Note: the PDK is modified. The flow below ran on ASAP7 with modified .lib files, in which the cells' delays, pin capacitances and power were randomly rescaled. The results are therefore not those of the original ASAP7. The other PDK files (.lef, .gds, wire RC) are unchanged.

[src/rtl/prog_fetch_ctrl.sv]
// Instruction-fetch controller: owns the PC, issues one fetch at a time to the
// program-memory decoder and hands each instruction to decode via valid/ready.
module prog_fetch_ctrl #(
    parameter logic [31:0] RESET_PC   = 32'h0000_31B0,
    parameter int          RD_LATENCY = 2
) (
    input  logic        clk,
    input  logic        rst,
    output logic [31:0] fetch_addr,
    input  logic        cs_p,
    input  logic [31:0] instr_in,
    input  logic        redirect_valid,
    input  logic [31:0] redirect_pc,
    output logic        instr_valid,
    input  logic        instr_ready,
    output logic [31:0] instr_out,
    output logic [31:0] instr_pc,
    output logic        fault,
    output logic [31:0] fault_pc
);

    typedef enum logic [1:0] {
        ST_ISSUE = 2'd0,
        ST_WAIT  = 2'd1,
        ST_HOLD  = 2'd2,
        ST_FAULT = 2'd3
    } state_t;

    localparam logic [2:0] CAP_CNT = 3'(RD_LATENCY - 1);

    state_t      state_r, state_s;
    logic [31:0] pc_r, pc_s;
    logic [2:0]  cnt_r, cnt_s;
    logic        valid_r, valid_s;
    logic [31:0] instr_r, instr_s;
    logic [31:0] ipc_r, ipc_s;
    logic        fault_r, fault_s;
    logic [31:0] fault_pc_r, fault_pc_s;

    // The PC register doubles as the registered fetch address, so they can never diverge.
    assign fetch_addr  = pc_r;
    assign instr_valid = valid_r;
    assign instr_out   = instr_r;
    assign instr_pc    = ipc_r;
    assign fault       = fault_r;
    assign fault_pc    = fault_pc_r;

    // Next-state and next-output logic; redirect overrides every state.
    always_comb begin
        state_s    = state_r;
        pc_s       = pc_r;
        cnt_s      = cnt_r;
        valid_s    = valid_r;
        instr_s    = instr_r;
        ipc_s      = ipc_r;
        fault_s    = fault_r;
        fault_pc_s = fault_pc_r;
        if (redirect_valid) begin
            pc_s    = {redirect_pc[31:2], 2'b00};
            cnt_s   = 3'd0;
            valid_s = 1'b0;
            fault_s = 1'b0;
            state_s = ST_ISSUE;
        end else begin
            case (state_r)
                ST_ISSUE: begin
                    cnt_s   = 3'd0;
                    state_s = ST_WAIT;
                end
                ST_WAIT: begin
                    // cs_p and read data are only meaningful in the capture cycle.
                    if (cnt_r == CAP_CNT) begin
                        if (!cs_p) begin
                            instr_s = instr_in;
                            ipc_s   = pc_r;
                            valid_s = 1'b1;
                            state_s = ST_HOLD;
                        end else begin
                            fault_s    = 1'b1;
                            fault_pc_s = pc_r;
                            state_s    = ST_FAULT;
                        end
                    end else begin
                        cnt_s = cnt_r + 3'd1;
                    end
                end
                ST_HOLD: begin
                    if (instr_ready) begin
                        valid_s = 1'b0;
                        pc_s    = pc_r + 32'd4;
                        state_s = ST_ISSUE;
                    end else begin
                        state_s = ST_HOLD;
                    end
                end
                ST_FAULT: begin
                    state_s = ST_FAULT;
                end
                default: begin
                    state_s = ST_ISSUE;
                end
            endcase
        end
    end

    // State and output registers.
    always_ff @(posedge clk or posedge rst) begin
        if (rst) begin
            state_r    <= ST_ISSUE;
            pc_r       <= RESET_PC;
            cnt_r      <= 3'd0;
            valid_r    <= 1'b0;
            instr_r    <= 32'd0;
            ipc_r      <= 32'd0;
            fault_r    <= 1'b0;
            fault_pc_r <= 32'd0;
        end else begin
            state_r    <= state_s;
            pc_r       <= pc_s;
            cnt_r      <= cnt_s;
            valid_r    <= valid_s;
            instr_r    <= instr_s;
            ipc_r      <= ipc_s;
            fault_r    <= fault_s;
            fault_pc_r <= fault_pc_s;
        end
    end

endmodule
[config.mk]
export PLATFORM = asap7
export DESIGN_NAME = prog_fetch_ctrl
export DESIGN_NICKNAME = d
export VERILOG_FILES = /design/src/rtl/prog_fetch_ctrl.sv
export SDC_FILE = /design/constraint.sdc
export NUM_CORES = 1
export LEC_CHECK = 0
export CAP_MARGIN = 20
export CORE_ASPECT_RATIO = 0.9
export CORE_MARGIN = 1.2
export CORE_UTILIZATION = 53
export CORNER = TC
export DETAILED_ROUTE_END_ITERATION = 8
export DONT_BUFFER_PORTS = 1
export GPL_TIMING_DRIVEN = 0
export PLACE_DENSITY = 0.76
export SLEW_MARGIN = 20
export SYNTH_ARGS = -nofsm -noshare
export SYNTH_HDL_FRONTEND = slang
export SYNTH_SLANG_ARGS = --single-unit
export TC_NLDM_LIB_FILES = /design/modified/asap7sc7p5t_AO_RVT_TT_nldm_211120.lib /design/modified/asap7sc7p5t_INVBUF_RVT_TT_nldm_220122.lib /design/modified/asap7sc7p5t_OA_RVT_TT_nldm_211120.lib /design/modified/asap7sc7p5t_SIMPLE_RVT_TT_nldm_211120.lib /design/modified/asap7sc7p5t_SEQ_RVT_TT_nldm_220123.lib
[constraint.sdc]
# times in ps, capacitances in fF
create_clock -name clk -period 1550 [get_ports clk]
set_input_delay 310 -clock clk [delete_from_list [all_inputs] [get_ports clk]]
set_output_delay 310 -clock clk [all_outputs]
set_load 0.5 [all_outputs]
[asap7_excerpts/config.mk]
# From asap7/config.mk (excerpt)
# A value set with ?= is a default, which the design's own settings replace.
export DONT_USE_CELLS          = *x1p*_ASAP7* *xp*_ASAP7*
export DONT_USE_CELLS          += SDF* ICG*
export PLACE_DENSITY ?= 0.60
export MIN_ROUTING_LAYER       ?= M2
export MIN_CLK_ROUTING_LAYER   ?= M4
export MAX_ROUTING_LAYER       ?= M7
[asap7_excerpts/tech.lef]
# From asap7/lef/asap7_tech_1x_201209.lef (excerpt)
LAYER M1
  TYPE ROUTING ;
  DIRECTION VERTICAL ;
  PITCH 0.036 ;
  WIDTH 0.018 ;
END M1
LAYER M2
  TYPE ROUTING ;
  DIRECTION HORIZONTAL ;
  WIDTH 0.018 ;
  PITCH 0.045 0.036 ;
END M2
LAYER M3
  TYPE ROUTING ;
  DIRECTION VERTICAL ;
  PITCH 0.036 ;
  WIDTH 0.018 ;
END M3
LAYER M4
  TYPE ROUTING ;
  DIRECTION HORIZONTAL ;
  PITCH 0.048 ;
  WIDTH 0.024 ;
END M4
LAYER M5
  TYPE ROUTING ;
  DIRECTION VERTICAL ;
  PITCH 0.048 ;
  WIDTH 0.024 ;
END M5
LAYER M6
  TYPE ROUTING ;
  DIRECTION HORIZONTAL ;
  PITCH 0.064 ;
  WIDTH 0.032 ;
END M6
LAYER M7
  TYPE ROUTING ;
  DIRECTION VERTICAL ;
  PITCH 0.064 ;
  WIDTH 0.032 ;
  TYPE ROUTING ;
  DIRECTION VERTICAL ;
END M7
# From asap7/lef/asap7sc7p5t_28_R_1x_220121a.lef (excerpt)
SITE asap7sc7p5t
  CLASS CORE ;
  SIZE 0.054 BY 0.270 ;
END asap7sc7p5t
[asap7_excerpts/setRC.tcl]
# From asap7/setRC.tcl (excerpt)
# Resistance in kohm and capacitance in fF, per um of wire. Final timing uses extracted values instead.
set_layer_rc -layer M2 -resistance 4.62311E-02 -capacitance 1.84542E-01
set_layer_rc -layer M3 -resistance 3.63251E-02 -capacitance 1.53955E-01
set_layer_rc -layer M4 -resistance 2.03083E-02 -capacitance 1.89434E-01
set_layer_rc -layer M5 -resistance 1.93005E-02 -capacitance 1.71593E-01
set_layer_rc -layer M6 -resistance 1.18619E-02 -capacitance 1.76146E-01
set_layer_rc -layer M7 -resistance 1.25311E-02 -capacitance 1.47030E-01
set_wire_rc -signal -resistance 3.23151E-02 -capacitance 1.73323E-01
set_wire_rc -clock -resistance 5.13971E-02 -capacitance 1.44549E-01
[asap7_excerpts/modified/cells.lib]
/* modified .lib (not the original values) */
/* An excerpt, not the whole library; the values are the modified ones that the flow read. It holds,
   for a selection of cell families, the type with the most total area after synthesis (run 1). It
   also covers part of the worst setup path after synthesis (run 1). Delay tables are given for some
   arcs of that path, cut to the rows and columns near its slews and loads. Where several tables fit
   an arc's edges, the slowest sets its delay; tables that set no delay on this path are left out.
   The other tables are samples, cut to their first index points. All files have the units and
   conditions of the first. Everything else is left out. */
/* /design/modified/asap7sc7p5t_AO_RVT_TT_nldm_211120.lib (modified) */
library (asap7sc7p5t_AO_RVT_TT_nldm_211120) {
  delay_model : table_lookup;
  capacitive_load_unit (1,ff);
  leakage_power_unit : "1pW";
  time_unit : "1ps";
  voltage_unit : "1V";
  nom_voltage : 0.7;
  lu_table_template (delay_template_7x7_x1) {
    variable_1 : input_net_transition;
    variable_2 : total_output_net_capacitance;
  }
  cell (AO21x1_ASAP7_75t_R) {
    area : 0.08748;
    leakage_power () {
      value : 196.559;
    }
    pin (Y) {
      direction : output;
      function : "(A1 * A2) + (B)";
      timing () {
        related_pin : "A1";
        timing_sense : positive_unate;
        timing_type : combinational;
        cell_rise (delay_template_7x7_x1) {
          index_1 ("5, 10, 20");
          index_2 ("0.72, 1.44, 2.88");
          values ( \
            "32.6473, 39.0551, 50.6988", \
            "34.8166, 41.2213, 52.8543", \
            "38.8014, 45.2129, 56.8695" \
          );
        }
      }
    }
    pin (A1) {
      direction : input;
      capacitance : 0.656109;
    }
    pin (A2) {
      direction : input;
      capacitance : 0.672624;
    }
    pin (B) {
      direction : input;
      capacitance : 0.67347;
    }
  }
}
/* /design/modified/asap7sc7p5t_INVBUF_RVT_TT_nldm_220122.lib (modified) */
library (asap7sc7p5t_INVBUF_RVT_TT_nldm_211120) {
  lu_table_template (delay_template_7x7_x1) {
    variable_1 : input_net_transition;
    variable_2 : total_output_net_capacitance;
  }
  cell (BUFx2_ASAP7_75t_R) {
    area : 0.0729;
    leakage_power () {
      value : 266.031;
    }
    pin (Y) {
      direction : output;
      function : "A";
      timing () {
        related_pin : "A";
        timing_sense : positive_unate;
        timing_type : combinational;
        cell_fall (delay_template_7x7_x1) {
          index_1 ("20, 40, 80");
          index_2 ("1.44, 2.88, 5.76, 11.52");
          values ( \
            "33.368, 37.5467, 44.8217, 58.5147", \
            "42.3798, 46.7902, 54.188, 67.7928", \
            "54.8108, 59.5626, 67.3411, 81.0928" \
          );
        }
      }
    }
    pin (A) {
      direction : input;
      capacitance : 0.566336;
    }
  }
  cell (INVx1_ASAP7_75t_R) {
    area : 0.04374;
    leakage_power () {
      value : 51.6704;
    }
    pin (Y) {
      direction : output;
      function : "!A";
      timing () {
        related_pin : "A";
        timing_sense : negative_unate;
        timing_type : combinational;
        cell_rise (delay_template_7x7_x1) {
          index_1 ("5, 10, 20");
          index_2 ("0.72, 1.44, 2.88");
          values ( \
            "12.4329, 17.7142, 28.0359", \
            "15.6588, 20.9086, 31.1632", \
            "20.8678, 27.4835, 38.0963" \
          );
        }
      }
    }
    pin (A) {
      direction : input;
      capacitance : 0.564134;
    }
  }
}
/* /design/modified/asap7sc7p5t_OA_RVT_TT_nldm_211120.lib (modified) */
library (asap7sc7p5t_OA_RVT_TT_nldm_211120) {
  lu_table_template (delay_template_7x7_x1) {
    variable_1 : input_net_transition;
    variable_2 : total_output_net_capacitance;
  }
  power_lut_template (power_template_7x7_x1) {
    variable_1 : input_transition_time;
    variable_2 : total_output_net_capacitance;
  }
  cell (OA21x2_ASAP7_75t_R) {
    area : 0.10206;
    leakage_power () {
      value : 259.62;
    }
    pin (Y) {
      direction : output;
      function : "(A1 * B) + (A2 * B)";
      timing () {
        related_pin : "A2";
        timing_sense : positive_unate;
        timing_type : combinational;
        cell_rise (delay_template_7x7_x1) {
          index_1 ("10, 20");
          index_2 ("1.44, 2.88, 5.76");
          values ( \
            "35.5734, 41.525, 51.8282", \
            "40.632, 46.638, 56.9312" \
          );
        }
      }
      internal_power () {
        related_pin : "B";
        when : "(!A1 * A2)";
        rise_power (power_template_7x7_x1) {
          index_1 ("5, 10, 20");
          index_2 ("1.44, 2.88, 5.76");
          values ( \
            "0.169916, 0.178127, 0.186458", \
            "0.166293, 0.174257, 0.182801", \
            "0.1622, 0.165886, 0.175166" \
          );
        }
      }
    }
    pin (A1) {
      direction : input;
      capacitance : 0.560231;
    }
    pin (A2) {
      direction : input;
      capacitance : 0.59074;
    }
    pin (B) {
      direction : input;
      capacitance : 0.578381;
    }
  }
}
/* /design/modified/asap7sc7p5t_SIMPLE_RVT_TT_nldm_211120.lib (modified) */
library (asap7sc7p5t_SIMPLE_RVT_TT_nldm_211120) {
  lu_table_template (delay_template_7x7_x1) {
    variable_1 : input_net_transition;
    variable_2 : total_output_net_capacitance;
  }
  power_lut_template (power_template_7x7_x1) {
    variable_1 : input_transition_time;
    variable_2 : total_output_net_capacitance;
  }
  cell (AND2x2_ASAP7_75t_R) {
    area : 0.08748;
    leakage_power () {
      value : 290.585;
    }
    pin (Y) {
      direction : output;
      function : "(A * B)";
      timing () {
        related_pin : "A";
        timing_sense : positive_unate;
        timing_type : combinational;
        cell_rise (delay_template_7x7_x1) {
          index_1 ("5, 10, 20");
          index_2 ("1.44, 2.88");
          values ( \
            "30.8059, 36.4865", \
            "32.7262, 38.3896", \
            "36.386, 42.0397" \
          );
        }
      }
    }
    pin (A) {
      direction : input;
      capacitance : 0.463993;
    }
    pin (B) {
      direction : input;
      capacitance : 0.505269;
    }
  }
  cell (NAND2x1_ASAP7_75t_R) {
    area : 0.08748;
    leakage_power () {
      value : 183.383;
    }
    pin (Y) {
      direction : output;
      function : "(!A) + (!B)";
      timing () {
        related_pin : "B";
        timing_sense : negative_unate;
        timing_type : combinational;
        cell_fall (delay_template_7x7_x1) {
          index_1 ("5, 10, 20");
          index_2 ("0.72, 1.44, 2.88");
          values ( \
            "7.43542, 9.87214, 14.6162", \
            "9.28385, 11.7129, 16.4325", \
            "11.646, 14.944, 20.2301" \
          );
        }
      }
      internal_power () {
        related_pin : "B";
        rise_power (power_template_7x7_x1) {
          index_1 ("5, 10");
          index_2 ("0.72, 1.44, 2.88");
          values ( \
            "0.290843, 0.302412, 0.311783", \
            "0.2794, 0.288465, 0.29895" \
          );
        }
      }
    }
    pin (A) {
      direction : input;
      capacitance : 0.910968;
    }
    pin (B) {
      direction : input;
      capacitance : 0.911105;
    }
  }
  cell (NOR2x1_ASAP7_75t_R) {
    area : 0.08748;
    leakage_power () {
      value : 119.812;
    }
    pin (Y) {
      direction : output;
      function : "(!A * !B)";
      timing () {
        related_pin : "A";
        timing_sense : negative_unate;
        timing_type : combinational;
        cell_rise (delay_template_7x7_x1) {
          index_1 ("5, 10, 20");
          index_2 ("0.72, 1.44, 2.88");
          values ( \
            "12.3449, 16.0767, 23.4285", \
            "14.3448, 18.1061, 25.4961", \
            "17.5202, 21.7056, 29.1352" \
          );
        }
      }
    }
    pin (A) {
      direction : input;
      capacitance : 1.17159;
    }
    pin (B) {
      direction : input;
      capacitance : 1.1901;
    }
  }
  cell (OR2x2_ASAP7_75t_R) {
    area : 0.08748;
    pin (Y) {
      direction : output;
      function : "(A) + (B)";
      timing () {
        related_pin : "B";
        timing_sense : positive_unate;
        timing_type : combinational;
        cell_fall (delay_template_7x7_x1) {
          index_1 ("10, 20");
          index_2 ("1.44, 2.88");
          values ( \
            "48.6794, 55.5954", \
            "55.1898, 62.1071" \
          );
        }
      }
    }
    pin (A) {
      direction : input;
      capacitance : 0.415508;
    }
    pin (B) {
      direction : input;
      capacitance : 0.427026;
    }
  }
  cell (OR3x1_ASAP7_75t_R) {
    area : 0.08748;
    leakage_power () {
      value : 128.422;
    }
    pin (Y) {
      direction : output;
      function : "(A) + (B) + (C)";
    }
    pin (A) {
      direction : input;
      capacitance : 0.485037;
    }
    pin (B) {
      direction : input;
      capacitance : 0.453511;
    }
    pin (C) {
      direction : input;
      capacitance : 0.453745;
    }
  }
  cell (TIEHIx1_ASAP7_75t_R) {
    area : 0.04374;
    leakage_power () {
      value : 1.37663;
    }
    pin (H) {
      direction : output;
      function : "1";
    }
  }
  cell (XNOR2x2_ASAP7_75t_R) {
    area : 0.16038;
    leakage_power () {
      value : 245.998;
    }
    pin (Y) {
      direction : output;
      function : "(A * B) + (!A * !B)";
      timing () {
        related_pin : "B";
        timing_sense : negative_unate;
        timing_type : combinational;
        when : "!A";
        cell_rise (delay_template_7x7_x1) {
          index_1 ("10, 20, 40");
          index_2 ("1.44, 2.88, 5.76");
          values ( \
            "58.2853, 64.7149, 76.4904", \
            "64.1355, 70.6137, 82.3919", \
            "73.8312, 80.3036, 92.0769" \
          );
        }
      }
    }
    pin (A) {
      direction : input;
      capacitance : 1.07965;
    }
    pin (B) {
      direction : input;
      capacitance : 1.04379;
    }
  }
}
/* /design/modified/asap7sc7p5t_SEQ_RVT_TT_nldm_220123.lib (modified) */
library (asap7sc7p5t_SEQ_RVT_TT_nldm_220123) {
  lu_table_template (delay_template_7x7) {
    variable_1 : input_net_transition;
    variable_2 : total_output_net_capacitance;
  }
  power_lut_template (passive_power_template_7x1) {
    variable_1 : input_transition_time;
  }
  cell (DFFASRHQNx1_ASAP7_75t_R) {
    area : 0.37908;
    leakage_power () {
      value : 363.579;
    }
    pin (QN) {
      direction : output;
      function : "IQN";
      timing () {
        related_pin : "CLK";
        timing_sense : non_unate;
        timing_type : rising_edge;
        cell_rise (delay_template_7x7) {
          index_1 ("5, 10, 20");
          index_2 ("0.72, 1.44");
          values ( \
            "96.4177, 106.168", \
            "99.6601, 109.408", \
            "105.968, 115.748" \
          );
        }
      }
    }
    pin (CLK) {
      direction : input;
      capacitance : 0.495302;
      internal_power () {
        when : "(!D * !RESETN * !SETN * !QN)";
        rise_power (passive_power_template_7x1) {
          index_1 ("5, 10");
          values ( \
            "0.325757, 0.322212" \
          );
        }
      }
    }
    pin (D) {
      direction : input;
      capacitance : 0.600997;
    }
    pin (RESETN) {
      direction : input;
      capacitance : 0.791575;
    }
    pin (SETN) {
      direction : input;
      capacitance : 1.15501;
    }
    ff (IQN,IQNN) {
      clear : "!SETN";
      clocked_on : "CLK";
      next_state : "!D";
      preset : "!RESETN";
    }
  }
}
# results with the modified .lib
### After elaboration in Yosys (flattened, before gate mapping)

Cells that the tools add are included.

| cells by class | value |
|---|---|
| muxes and demuxes | 20 |
| reduce and logical (&&, ||, !) cells | 14 |
| equal/unequal tests | 8 |
| $lt $le $gt $ge | 0 |
| shift operators | 0 |
| bitwise logic cells | 2 |
| $mul | 0 |
| add/subtract/negate cells | 2 |
| divide/modulo/power cells | 0 |

Operator list:

| cell | count |
|---|---|
| $mux 32 | 3 |
| $add 32x3->32 const B | 1 |
| $ne 3x3->1 const B | 4 |
| $reduce_and 4->1 | 3 |
| $reduce_bool 2->1 | 5 |
| $mux 1 | 9 |
| $pmux 2 s4 | 1 |
| $mux 2 | 3 |
| $mux 3 | 2 |
| $pmux 3 s2 | 1 |
| $reduce_bool 3->1 | 2 |
| $eq 2x2->1 const B | 2 |
| $reduce_and 2->1 | 2 |
| $add 3x1->3 const B | 1 |
| $eq 3x1->1 const B | 1 |
| $reduce_and 3->1 | 1 |
| $eq 2x1->1 const B | 1 |
| $logic_not 2->1 | 1 |
| $not 1->1 | 2 |
| $pmux 1 s2 | 1 |

| storage, ports and cells | value |
|---|---|
| bits in writable memories | 0 |
| memories | 0 |
| register bits | 135 |
| bits in latches | 0 |
| output and inout port bits | 130 |
| bits in read-only memories | 0 |

### Logic depth before layout (Yosys ltp)

Gate-level depths: netlist (run 1).

| logic depth | value |
|---|---|
| word-level depth | 4 |
| depth in mapped cells | 9 |
| gate-level depth less buffers | 5 |

### Worst setup path after synthesis (run 1)

No wires, ideal clock.

| path | value |
|---|---|
| path kind | input to register |
| start point | input port instr_ready |
| end point | register pc_r[12], in the netlist fetch_addr[12] |
| setup slack | 882.1 ps |
| required time | 1,503.5 ps |
| library setup time | 46.5 ps |
| data arrival time | 621.5 ps |
| stages on the path | 7 |
| cells stage by stage | NAND2x1 -> OR2x2 -> BUFx2 -> BUFx2 -> OR3x1 -> XNOR2x2 -> OA21x2 |

| between the ends | value |
|---|---|
| longest elaborated chain between the ends | 2 |

Ends and longest elaborated chain:

| element | line | RTL |
|---|---|---|
| start, declared | 15 | `input logic instr_ready,` |
| $reduce_bool 2->1 (no source line) | n/a |  |
| $reduce_and 2->1 (no source line) | n/a |  |
| end signal, assigned | 119 | `pc_r <= pc_s;` |
| end, declared | 32 | `logic [31:0] pc_r, pc_s;` |

No other way between the ends.
A chain may end at the register's enable or synchronous reset.

### Worst setup path after layout (run 1)

| path | value |
|---|---|
| start point | register pc_r[5], in the netlist fetch_addr[5] |
| end point | register pc_r[30], in the netlist fetch_addr[30] |

| between the ends | value |
|---|---|
| longest elaborated chain between the ends | 4 |

Ends and longest elaborated chain:

| element | line | RTL |
|---|---|---|
| $add 32x3->32 | 90 | `pc_s = pc_r + 32'd4;` |
| $mux 32 | 88 | `if (instr_ready) begin` |
| $mux 32 | 65 | `case (state_r)` |
| $mux 32 | 58 | `if (redirect_valid) begin` |

No other way between the ends. The select of a mux whose other input is x is not followed.

### Use of the excerpt's cells after synthesis (run 1)

Cells by type:

| library cell | count | area of all instances (sq um) |
|---|---|---|
| DFFASRHQNx1 | 129 | 48.901 |
| OA21x2 | 113 | 11.533 |
| NAND2x1 | 97 | 8.486 |
| INVx1 | 134 | 5.861 |
| BUFx2 | 41 | 2.989 |
| OR3x1 | 25 | 2.187 |
| OR2x2 | 21 | 1.837 |
| XNOR2x2 | 10 | 1.604 |
| AO21x1 | 13 | 1.137 |
| AND2x2 | 6 | 0.525 |
| NOR2x1 | 6 | 0.525 |
| TIEHIx1 | 1 | 0.044 |
| other types (16) | 68 | 8.034 |
| all cells | 664 | 93.662 |

### Worst setup path after synthesis (run 1), arc by arc

No wires, ideal clock.

| start of the path | value |
|---|---|
| path kind | input to register |
| arrival at the input port | 310.0 ps |

Arcs:

| library cell | timing arc | transitions | input slew (ps) | fanout | load (fF) | arc delay (ps) | arrival at the output (ps) |
|---|---|---|---|---|---|---|---|
| NAND2x1 | B->Y | rise->fall | 0.0 | 2 | 0.88 | 6.1 | 316.1 |
| OR2x2 | B->Y | fall->fall | 15.3 | 1 | 0.57 | 48.0 | 364.1 |
| BUFx2 | A->Y | fall->fall | 21.1 | 8 | 3.87 | 40.5 | 404.6 |
| BUFx2 | A->Y | fall->fall | 24.7 | 10 | 5.01 | 45.1 | 449.8 |
| OR3x1 | B->Y | fall->fall | 30.0 | 1 | 0.93 | 69.2 | 519.0 |
| XNOR2x2 | B->Y | fall->rise | 30.7 | 1 | 0.59 | 65.5 | 584.5 |
| OA21x2 | A2->Y | rise->rise | 19.7 | 1 | 0.60 | 37.0 | 621.5 |

| at the end point | value |
|---|---|
| data arrival time | 621.5 ps |
| required time | 1,503.5 ps |
| setup slack | 882.1 ps |

# results with the modified .lib
==> run_results.csv, run 1 <==
group,metric,value,unit
job,maxCapViolations,0,
sta,clock_skew,7.52,ps
sta,worst_slew_pin_slew,117,ps
final_layout,final_cell_mix,"INVx1, DFFASRHQNx1, TIEHIx1, OA21x2, NAND2x1",
grt,grt_usage,10.6,%
power_and_ir_drop,p_leak,111,nW
cts,cts_setup_buffers,0,
worst_setup_path,timing.rr.start,"fetch_addr[5]",
detailed_routing,avgRoutedWirePerCell,2.32,um
cts,cts_made_buffers,17,
placement,gp_congestion,0.626,
synth,yosysUniqueCellTypes,28,
floorplanning,core_area,173,um2
synth,ys_seq_elements,129,
synth,yosysWarnings,1,
worst_setup_path,r2r_end,"fetch_addr[30]",
worst_setup_path,crit_path_end,"fetch_addr[30]",
cts,clock_path_buffers,2,
grt,grt_pass1_vias,6055,
sta,hold_viol,0,
sta,max_slew_margin,63.4,%
synth,synth_top_area_cell,"DFFASRHQNx1",
placement,hpwlAfterDp,1660,um
cts,tritoncts,"built",
final_layout,nets,890,
floorplanning,die_h,15.0,um
synth,synth.top_cells.by_area,"DFFASRHQNx1, OA21x2, NAND2x1",
cts,cts_max_level,4,
synth,ys_seq_area_share,52.2,%
worst_setup_path,worstPathMaxFanout,8,
synth,synth_top_cell_area_share,52.2,%
outcome,run_status,"finished, final reports clean",
detailed_routing,wl_m3,957,um
floorplanning,rows,46,
worst_setup_path,cp.required,1659,ps
worst_setup_path,critPathLaunchType,"flip-flop",
final_layout,antenna_cells,0,
sta,setup_viol,0,
placement,portBuffers,0,
sta,finalCritPeriodShare,46.4,%
cts,post_cts_resized,0,
final_layout,synthToLayoutAreaGrowth,16.6,%
final_layout,final_common_cell,"INVx1",
sta,slew_violations,0,
detailed_routing,wl_m4,320,um
final_layout,finish.instance_area,109,um2
final_layout,drive_gt1_share,28.7,%
worst_setup_path,crit_start,"fetch_addr[5]",
detailed_routing,vias,6505,
cts,clock_sinks,129,
detailed_routing,drt_drc_violations_left,0,
worst_setup_path,ff2ff_setup_slack,830,ps
detailed_routing,drt-m2-wl,712,um
sta,fmax,1.39,GHz
detailed_routing,wirelength,2150,um
hold_path,worstHoldPathType,"flip-flop to flip-flop",
power_and_ir_drop,vdd_drop_max,1.03,mV
final_layout,instances_no_fill,924,
sta,fin_crit,720,ps
placement,placed_cell_area,104,um2
cts,clk_pin_slew,22,ps
placement,dp_cells,894,
grt,grt_max_degree,28,
floorplanning,dieArea,246,um2
hold_path,whs_path_depth,2,
worst_setup_path,r2r_cells,6,
synth,postSynthAreaPerCell,0.141,um2
cts,worstSkewPairLatency,125,ps
worst_setup_path,crit_type,"flip-flop to flip-flop",
sta,setup_ws,830,ps
detailed_routing,drtIter0Drc,110,
sta,grt_setup_unrepaired,"no",
detailed_routing,ant_nets,0,
detailed_routing,viasPerCell,7.04,
final_layout,fill_cells,926,
detailed_routing,first_pass_iters,4,
floorplanning,io_pins,199,
cts,root_buffer,"BUFx4",
synth,synth_area,93.7,um2
worst_setup_path,arrival,829,ps
cts,holdBufCountCts,0,
grt,grt_overflow_total,0,
floorplanning,die_x,16.4,um
floorplanning,start_util,54.1,%
placement,post-place-ws,829,ps
synth,syn-instance-count,664,
power_and_ir_drop,powerDensity,3370,nW/um2
worst_setup_path,crit_path_end_kind,"flip-flop",
grt,grt_pass1_wl,3280,um
[how the worst min path moves through the flow]
stage	slack, ps	start	to
after floorplan	122	fault_pc[10]	fault_pc[10]
after global placement	124	instr_out[25]	instr_out[25]
after detailed placement	125	fault_pc[15]	fault_pc[15]
after CTS	125	instr_out[7]	instr_out[7]
after global routing	127	instr_out[4]	instr_out[4]
final	124	instr_out[31]	instr_out[31]
[Yosys cell counts (all sizes together)]
| cell | number |
|---|---|
| OR3 | 26 |
| AND3 | 5 |
| XNOR2 | 10 |
| BUF | 42 |
| NOR3 | 1 |
| AO21 | 13 |
| OR4 | 15 |
| NOR2 | 6 |
| OA21 | 113 |
| AO22 | 1 |
| TIELO | 1 |
| OA22 | 3 |
| AOI21 | 5 |
| OR5 | 5 |
| INV | 134 |
| DFFASRHQN | 129 |
| OA222 | 2 |
| NAND2 | 97 |
| OR2 | 21 |
| AOI211 | 3 |
| OAI21 | 7 |
| TIEHI | 1 |
| OA211 | 6 |
| AND2 | 6 |
| OAI22 | 5 |
| AO32 | 7 |
[sequential cells by signal (all words and copies together), names as in the netlist]
signal,flops
instr_valid,1
fault_pc,30
cnt_r,3
state_r,2
instr_pc,30
instr_out,32
fault,1
fetch_addr,30
[layer usage]
layer	vias to the layer above	track usage [%]
M6	0	0
M3	555	19.1
M1	2282	-
M2	3518	23.0
M4	148	5.60
M7	-	0
M5	2	4.92
[through the flow]
step           setup TNS, ps  hold WS, ps  power, mW  util (%)
5_1_grt                    0          127      0.379      63.1
4_1_cts                    0          125      0.370      63.1
6_report                   0          124      0.368      63.1
3_5_place_dp               0          125      0.252      60.0
2_1_floorplan              0          122      0.241         -
3_3_place_gp            -997          124      0.251      59.0
[worst max-delay path: stages (launching register included)]
cell         delay (ps)
DFFASRHQNx1         140
OR5x1               143
OR3x2               116
OR3x1                87
BUFx3                49
OR5x1                99
OA211x2              69
[power by group]
group | total (mW) | internal (mW) | switching (mW)
sequential | 0.168 | 0.151 | 0.0174
combinational | 0.0803 | 0.0464 | 0.0339
clock | 0.119 | 0.0773 | 0.0418
[logic make-up after synthesis]
| family | Yosys count | synth area share, % |
|---|---|---|
| flops | 129 | 52.2 |
| other cells | 2 | 0.0934 |
| buf+inv | 176 | 9.54 |
| simple gates | 182 | 17.5 |
| xor+xnor | 10 | 1.71 |
| compound gates | 165 | 19.0 |
[final cells by class]
class | count | area, um2 | share of cell area, %
Clock buffer | 24 | 5.00 | 4.58
Timing Repair Buffer | 5 | 1.55 | 1.41
Tie cell | 135 | 5.90 | 5.41
Multi-Input combinational cell | 357 | 35.7 | 32.7
Tap cell | 92 | 2.68 | 2.46
Buffer | 42 | 3.08 | 2.82
Sequential cell | 129 | 48.9 | 44.8
Clock inverter | 6 | 0.481 | 0.440
Inverter | 134 | 5.90 | 5.41
No activity file was read; power rests on OpenSTA's default activity.
==> run 2, diff against run 1 <==
==> constraint.sdc (replaced) <==
# times in ps, capacitances in fF
create_clock -name clk -period 760 [get_ports clk]
set_input_delay 152 -clock clk [delete_from_list [all_inputs] [get_ports clk]]
set_output_delay 152 -clock clk [all_outputs]
set_load 0.5 [all_outputs]
# results with the modified .lib
==> run_results.csv, run 2 (same netlist as run 1, synthesis figures left out) <==
group,metric,value,unit
final_layout,finish.instance_area,109,um2
power_and_ir_drop,vdd_drop_max,1.99,mV
floorplanning,die_h,15.0,um
sta,grt_setup_unrepaired,"no",
detailed_routing,vias,6540,
outcome,run_status,"finished, final reports clean",
worst_setup_path,r2r_end,"fetch_addr[30]",
placement,portBuffers,0,
cts,clk_pin_slew,24,ps
detailed_routing,wirelength,2140,um
worst_setup_path,crit_start,"fetch_addr[5]",
final_layout,final_cell_mix,"INVx1, DFFASRHQNx1, TIEHIx1, OA21x2, NAND2x1",
cts,cts_setup_buffers,0,
placement,hpwlAfterDp,1650,um
sta,max_slew_margin,64.1,%
sta,fin_crit,715,ps
floorplanning,dieArea,246,um2
worst_setup_path,arrival,825,ps
grt,grt_pass1_vias,6037,
final_layout,nets,889,
detailed_routing,ant_nets,0,
floorplanning,die_x,16.4,um
floorplanning,io_pins,199,
detailed_routing,avgRoutedWirePerCell,2.31,um
cts,clock_path_buffers,2,
floorplanning,core_area,173,um2
sta,holdWs,27.9,ps
worst_setup_path,timing.rr.start,"fetch_addr[5]",
final_layout,antenna_cells,0,
job,maxCapViolations,0,
worst_setup_path,worstPathMaxFanout,8,
final_layout,drive_gt1_share,28.9,%
sta,clock_skew,7.35,ps
worst_setup_path,cp.required,871,ps
cts,cts_made_buffers,17,
cts,worstSkewPairLatency,125,ps
grt,grt_pass1_wl,3260,um
placement,gp_congestion,0.636,
power_and_ir_drop,p_leak,109,nW
cts,clock_sinks,129,
worst_setup_path,r2r_cells,6,
detailed_routing,first_pass_iters,4,
sta,worst_slew_pin_slew,115,ps
cts,root_buffer,"BUFx4",
worst_setup_path,ff2ff_setup_slack,45,ps
worst_setup_path,critPathLaunchType,"flip-flop",
sta,setup_viol,0,
detailed_routing,viasPerCell,7.07,
power_and_ir_drop,powerDensity,6850,nW/um2
sta,slew_violations,0,
worst_setup_path,crit_type,"flip-flop to flip-flop",
cts,tritoncts,"built",
hold_path,worstHoldPathType,"primary input to flip-flop",
final_layout,synthToLayoutAreaGrowth,16.6,%
sta,fmax,1.40,GHz
floorplanning,rows,46,
final_layout,largest_register_ffs,32,
final_layout,fill_cells,867,
floorplanning,start_util,54.1,%
grt,grt_max_degree,48,
detailed_routing,drt_drc_violations_left,0,
grt,grt_overflow_total,0,
worst_setup_path,crit_path_end,"fetch_addr[30]",
placement,placed_cell_area,103,um2
cts,post_cts_resized,0,
sta,hold_viol,0,
detailed_routing,drtIter0Drc,151,
final_layout,final_common_cell,"INVx1",
grt,grt_usage,10.5,%
worst_setup_path,crit_path_end_kind,"flip-flop",
sta,finalCritPeriodShare,94.0,%
cts,cts_max_level,4,
==> run 2: stage by stage <==
| stage | TNS [ps] | std cells | setup WS, ps | power [mW] | util [%] |
|---|---|---|---|---|---|
| 2_1_floorplan | 0 | 797 | 27.4 | 0.490 | - |
| 3_3_place_gp | -620 | 889 | -105 | 0.510 | 59.0 |
| 3_5_place_dp | 0 | 892 | 65.5 | 0.513 | 59.7 |
| 4_1_cts | 0 | 925 | 52.2 | 0.750 | 63.1 |
| 5_1_grt | 0 | 925 | 38.1 | 0.770 | 63.1 |
| 6_report | 0 | 925 | 45.4 | 0.748 | 63.1 |
==> run 2: critical path, stage by stage (launching register included) <==
cell	delay, ps
DFFASRHQNx1	140
OR5x1	143
OR3x2	116
OR3x1	83
BUFx3	47
OR5x1	100
OA211x2	69
==> run 2: power by group <==
part / internal [mW] / switching, mW
registers: 0.307 / 0.0355
logic: 0.0937 / 0.0689
clock network: 0.151 / 0.0913
total: 0.552 / 0.196
==> run 2: per-layer routing <==
metal	track usage, %	vias to the layer above	wire length (um)
M6	0	0	0
M4	5.02	157	331
M2	23.1	3528	698
M1	-	2282	-
M5	5.30	2	163
M3	19.0	571	947
M7	0	-	0
==> run 2: final cells by class <==
type	instances	area [um2]	area share, %
buffer	42	3.08	2.82
clock buffer	23	4.68	4.28
clock inverter	9	1.25	1.15
inverter	134	5.96	5.46
multi-input combinational	357	35.7	32.7
sequential	129	48.9	44.8
tap	92	2.68	2.46
tie	135	5.90	5.41
timing repair buffer	4	1.04	0.948
==> run 2: repair_timing <==
item | 4_1_cts | 5_1_grt
endpoints found under the setup margin | 0 | 0
hold buffers | 1 | 0
hold endpoints to repair | 46 | 0
==> run 2: how the worst min path moves through the flow <==
stage,from,end,slack (ps),depth (start not counted)
6_report,instr_in[29],instr_out[29],28,1
4_1_cts,instr_in[13],instr_out[13],26,1
3_5_place_dp,instr_pc[11],instr_pc[11],124,2
2_1_floorplan,fault_pc[10],fault_pc[10],122,2
5_1_grt,instr_in[6],instr_out[6],21,1
3_3_place_gp,instr_out[25],instr_out[25],124,2
==> run 3, diff against run 2 <==
--- a/config.mk
+++ b/config.mk
@@ -13,6 +13,7 @@
 export DETAILED_ROUTE_END_ITERATION = 8
 export DONT_BUFFER_PORTS = 1
 export GPL_TIMING_DRIVEN = 0
+export MAX_ROUTING_LAYER = M5
 export PLACE_DENSITY = 0.76
 export SLEW_MARGIN = 20
 export SYNTH_ARGS = -nofsm -noshare
# results with the modified .lib
==> run_results.csv, run 3 (same netlist as run 1, synthesis figures left out) <==
group,metric,value,unit
cts,post_cts_resized,0,
grt,grt_overflow_total,0,
sta,setup_viol,0,
sta,worst_slew_pin_slew,115,ps
grt,grt_usage,13.7,%
sta,fin_crit,716,ps
sta,finalCritPeriodShare,94.2,%
final_layout,synthToLayoutAreaGrowth,16.6,%
sta,grt_setup_unrepaired,"no",
cts,root_buffer,"BUFx4",
job,maxCapViolations,0,
detailed_routing,ant_nets,0,
floorplanning,start_util,54.1,%
floorplanning,die_x,16.4,um
floorplanning,die_h,15.0,um
worst_setup_path,worstPathMaxFanout,8,
detailed_routing,drt_drc_violations_left,0,
final_layout,final_cell_mix,"INVx1, DFFASRHQNx1, TIEHIx1, OA21x2, NAND2x1",
worst_setup_path,critPathLaunchType,"flip-flop",
sta,max_slew_margin,64.2,%
cts,clock_path_buffers,2,
cts,tritoncts,"built",
cts,clock_sinks,129,
final_layout,antenna_cells,0,
power_and_ir_drop,powerDensity,6840,nW/um2
final_layout,final_common_cell,"INVx1",
grt,grt_max_degree,48,
detailed_routing,vias,6498,
grt,grt_pass1_vias,6046,
detailed_routing,drt-m2-wl,697,um
cts,cts_made_buffers,17,
outcome,run_status,"finished, final reports clean",
detailed_routing,viasPerCell,7.02,
floorplanning,rows,46,
final_layout,largest_register_ffs,32,
power_and_ir_drop,p_total,0.747,mW
placement,gp_congestion,0.693,
sta,slew_violations,0,
final_layout,final_util,63.1,%
power_and_ir_drop,vdd_drop_max,1.98,mV
sta,clock_skew,7.39,ps
cts,cts_max_level,4,
worst_setup_path,crit_type,"flip-flop to flip-flop",
floorplanning,io_pins,199,
sta,fmax,1.40,GHz
floorplanning,core_area,173,um2
hold_path,worstHoldPathType,"primary input to flip-flop",
grt,grt_pass1_wl,3250,um
cts,clk_pin_slew,24,ps
placement,hpwlAfterDp,1650,um
sta,hold_viol,0,
placement,portBuffers,0,
detailed_routing,wl_m4,322,um
worst_setup_path,arrival,827,ps
detailed_routing,wirelength,2130,um
detailed_routing,drtIter0Drc,162,
power_and_ir_drop,p_leak,109,nW
final_layout,nets,889,
worst_setup_path,cp.required,871,ps
detailed_routing,first_pass_iters,4,
floorplanning,dieArea,246,um2
sta,setup_ws,44.0,ps
final_layout,fill_cells,867,
final_layout,drive_gt1_share,28.9,%
sta,setup-tns-final,0,ps
detailed_routing,wl_m3,938,um
worst_setup_path,crit_path_end_kind,"flip-flop",
cts,worstSkewPairLatency,125,ps
detailed_routing,avgRoutedWirePerCell,2.30,um
placement,post-place-ws,65.4,ps
## run 3: cell counts in the layout (fill, tap and decap cells not counted)
No cell type changed its count.
## run 3: worst max-delay path, cell delays in order, from the launching register on
cell,delay [ps]
DFFASRHQNx1,140
OR5x1,143
OR3x2,117
OR3x1,83
BUFx3,46
OR5x1,100
OA211x2,69
## run 3: layout make-up
type	instances	area [um2]	share of cell area, %
Sequential cell	129	48.9	44.8
Multi-Input combinational cell	357	35.7	32.7
Inverter	134	5.96	5.46
Tie cell	135	5.90	5.41
Clock buffer	23	4.68	4.28
Buffer	42	3.08	2.82
Tap cell	92	2.68	2.46
Clock inverter	9	1.25	1.15
Timing Repair Buffer	4	1.04	0.948
## run 3: worst paths after layout
path	to	depth (start not counted)	slack, ps	from
setup / recovery	fetch_addr[30]	6	44	fetch_addr[5]
hold / removal	instr_out[29]	1	27	instr_in[29]
setup reg to reg	fetch_addr[30]	6	44	fetch_addr[5]
hold reg to reg	instr_pc[11]	2	124	instr_pc[11]
max in group asynchronous	fetch_addr[7]	5	456	rst
min in group asynchronous	fault_pc[22]	2	34	rst
## run 3: where the power goes
| group | switching, mW | total [mW] | internal, mW | leakage, nW |
|---|---|---|---|---|
| Sequential | 0.0355 | 0.343 | 0.307 | 30.5 |
| Clock | 0.0906 | 0.242 | 0.151 | 14.6 |
| Combinational | 0.0689 | 0.163 | 0.0937 | 63.6 |
## run 3: per-stage QoR
stage / hold slack (ps) / instances / cell area (um2)
after detailed placement: 124 / 892 / 103
after CTS: 25.9 / 925 / 109
after global routing: 20.6 / 925 / 109
final: 27.4 / 925 / 109
after global placement: 124 / 889 / 102
after floorplan: 122 / 797 / 99.5
## run 3: repair_timing
item                                    4_1_cts  5_1_grt
hold buffers                                  1        0
hold endpoints to repair                     46        0
endpoints found under the setup margin        0        0
setup buffers                                 0        0
## run 3: metal layers
metal	part of all wire, %	vias to the layer above	GRT usage, %
M7	0	-	-
M6	0	0	-
M5	8.2	0	5.73
M4	15	149	4.86
M3	44	556	18.8
M2	33	3511	23.2
M1	-	2282	-
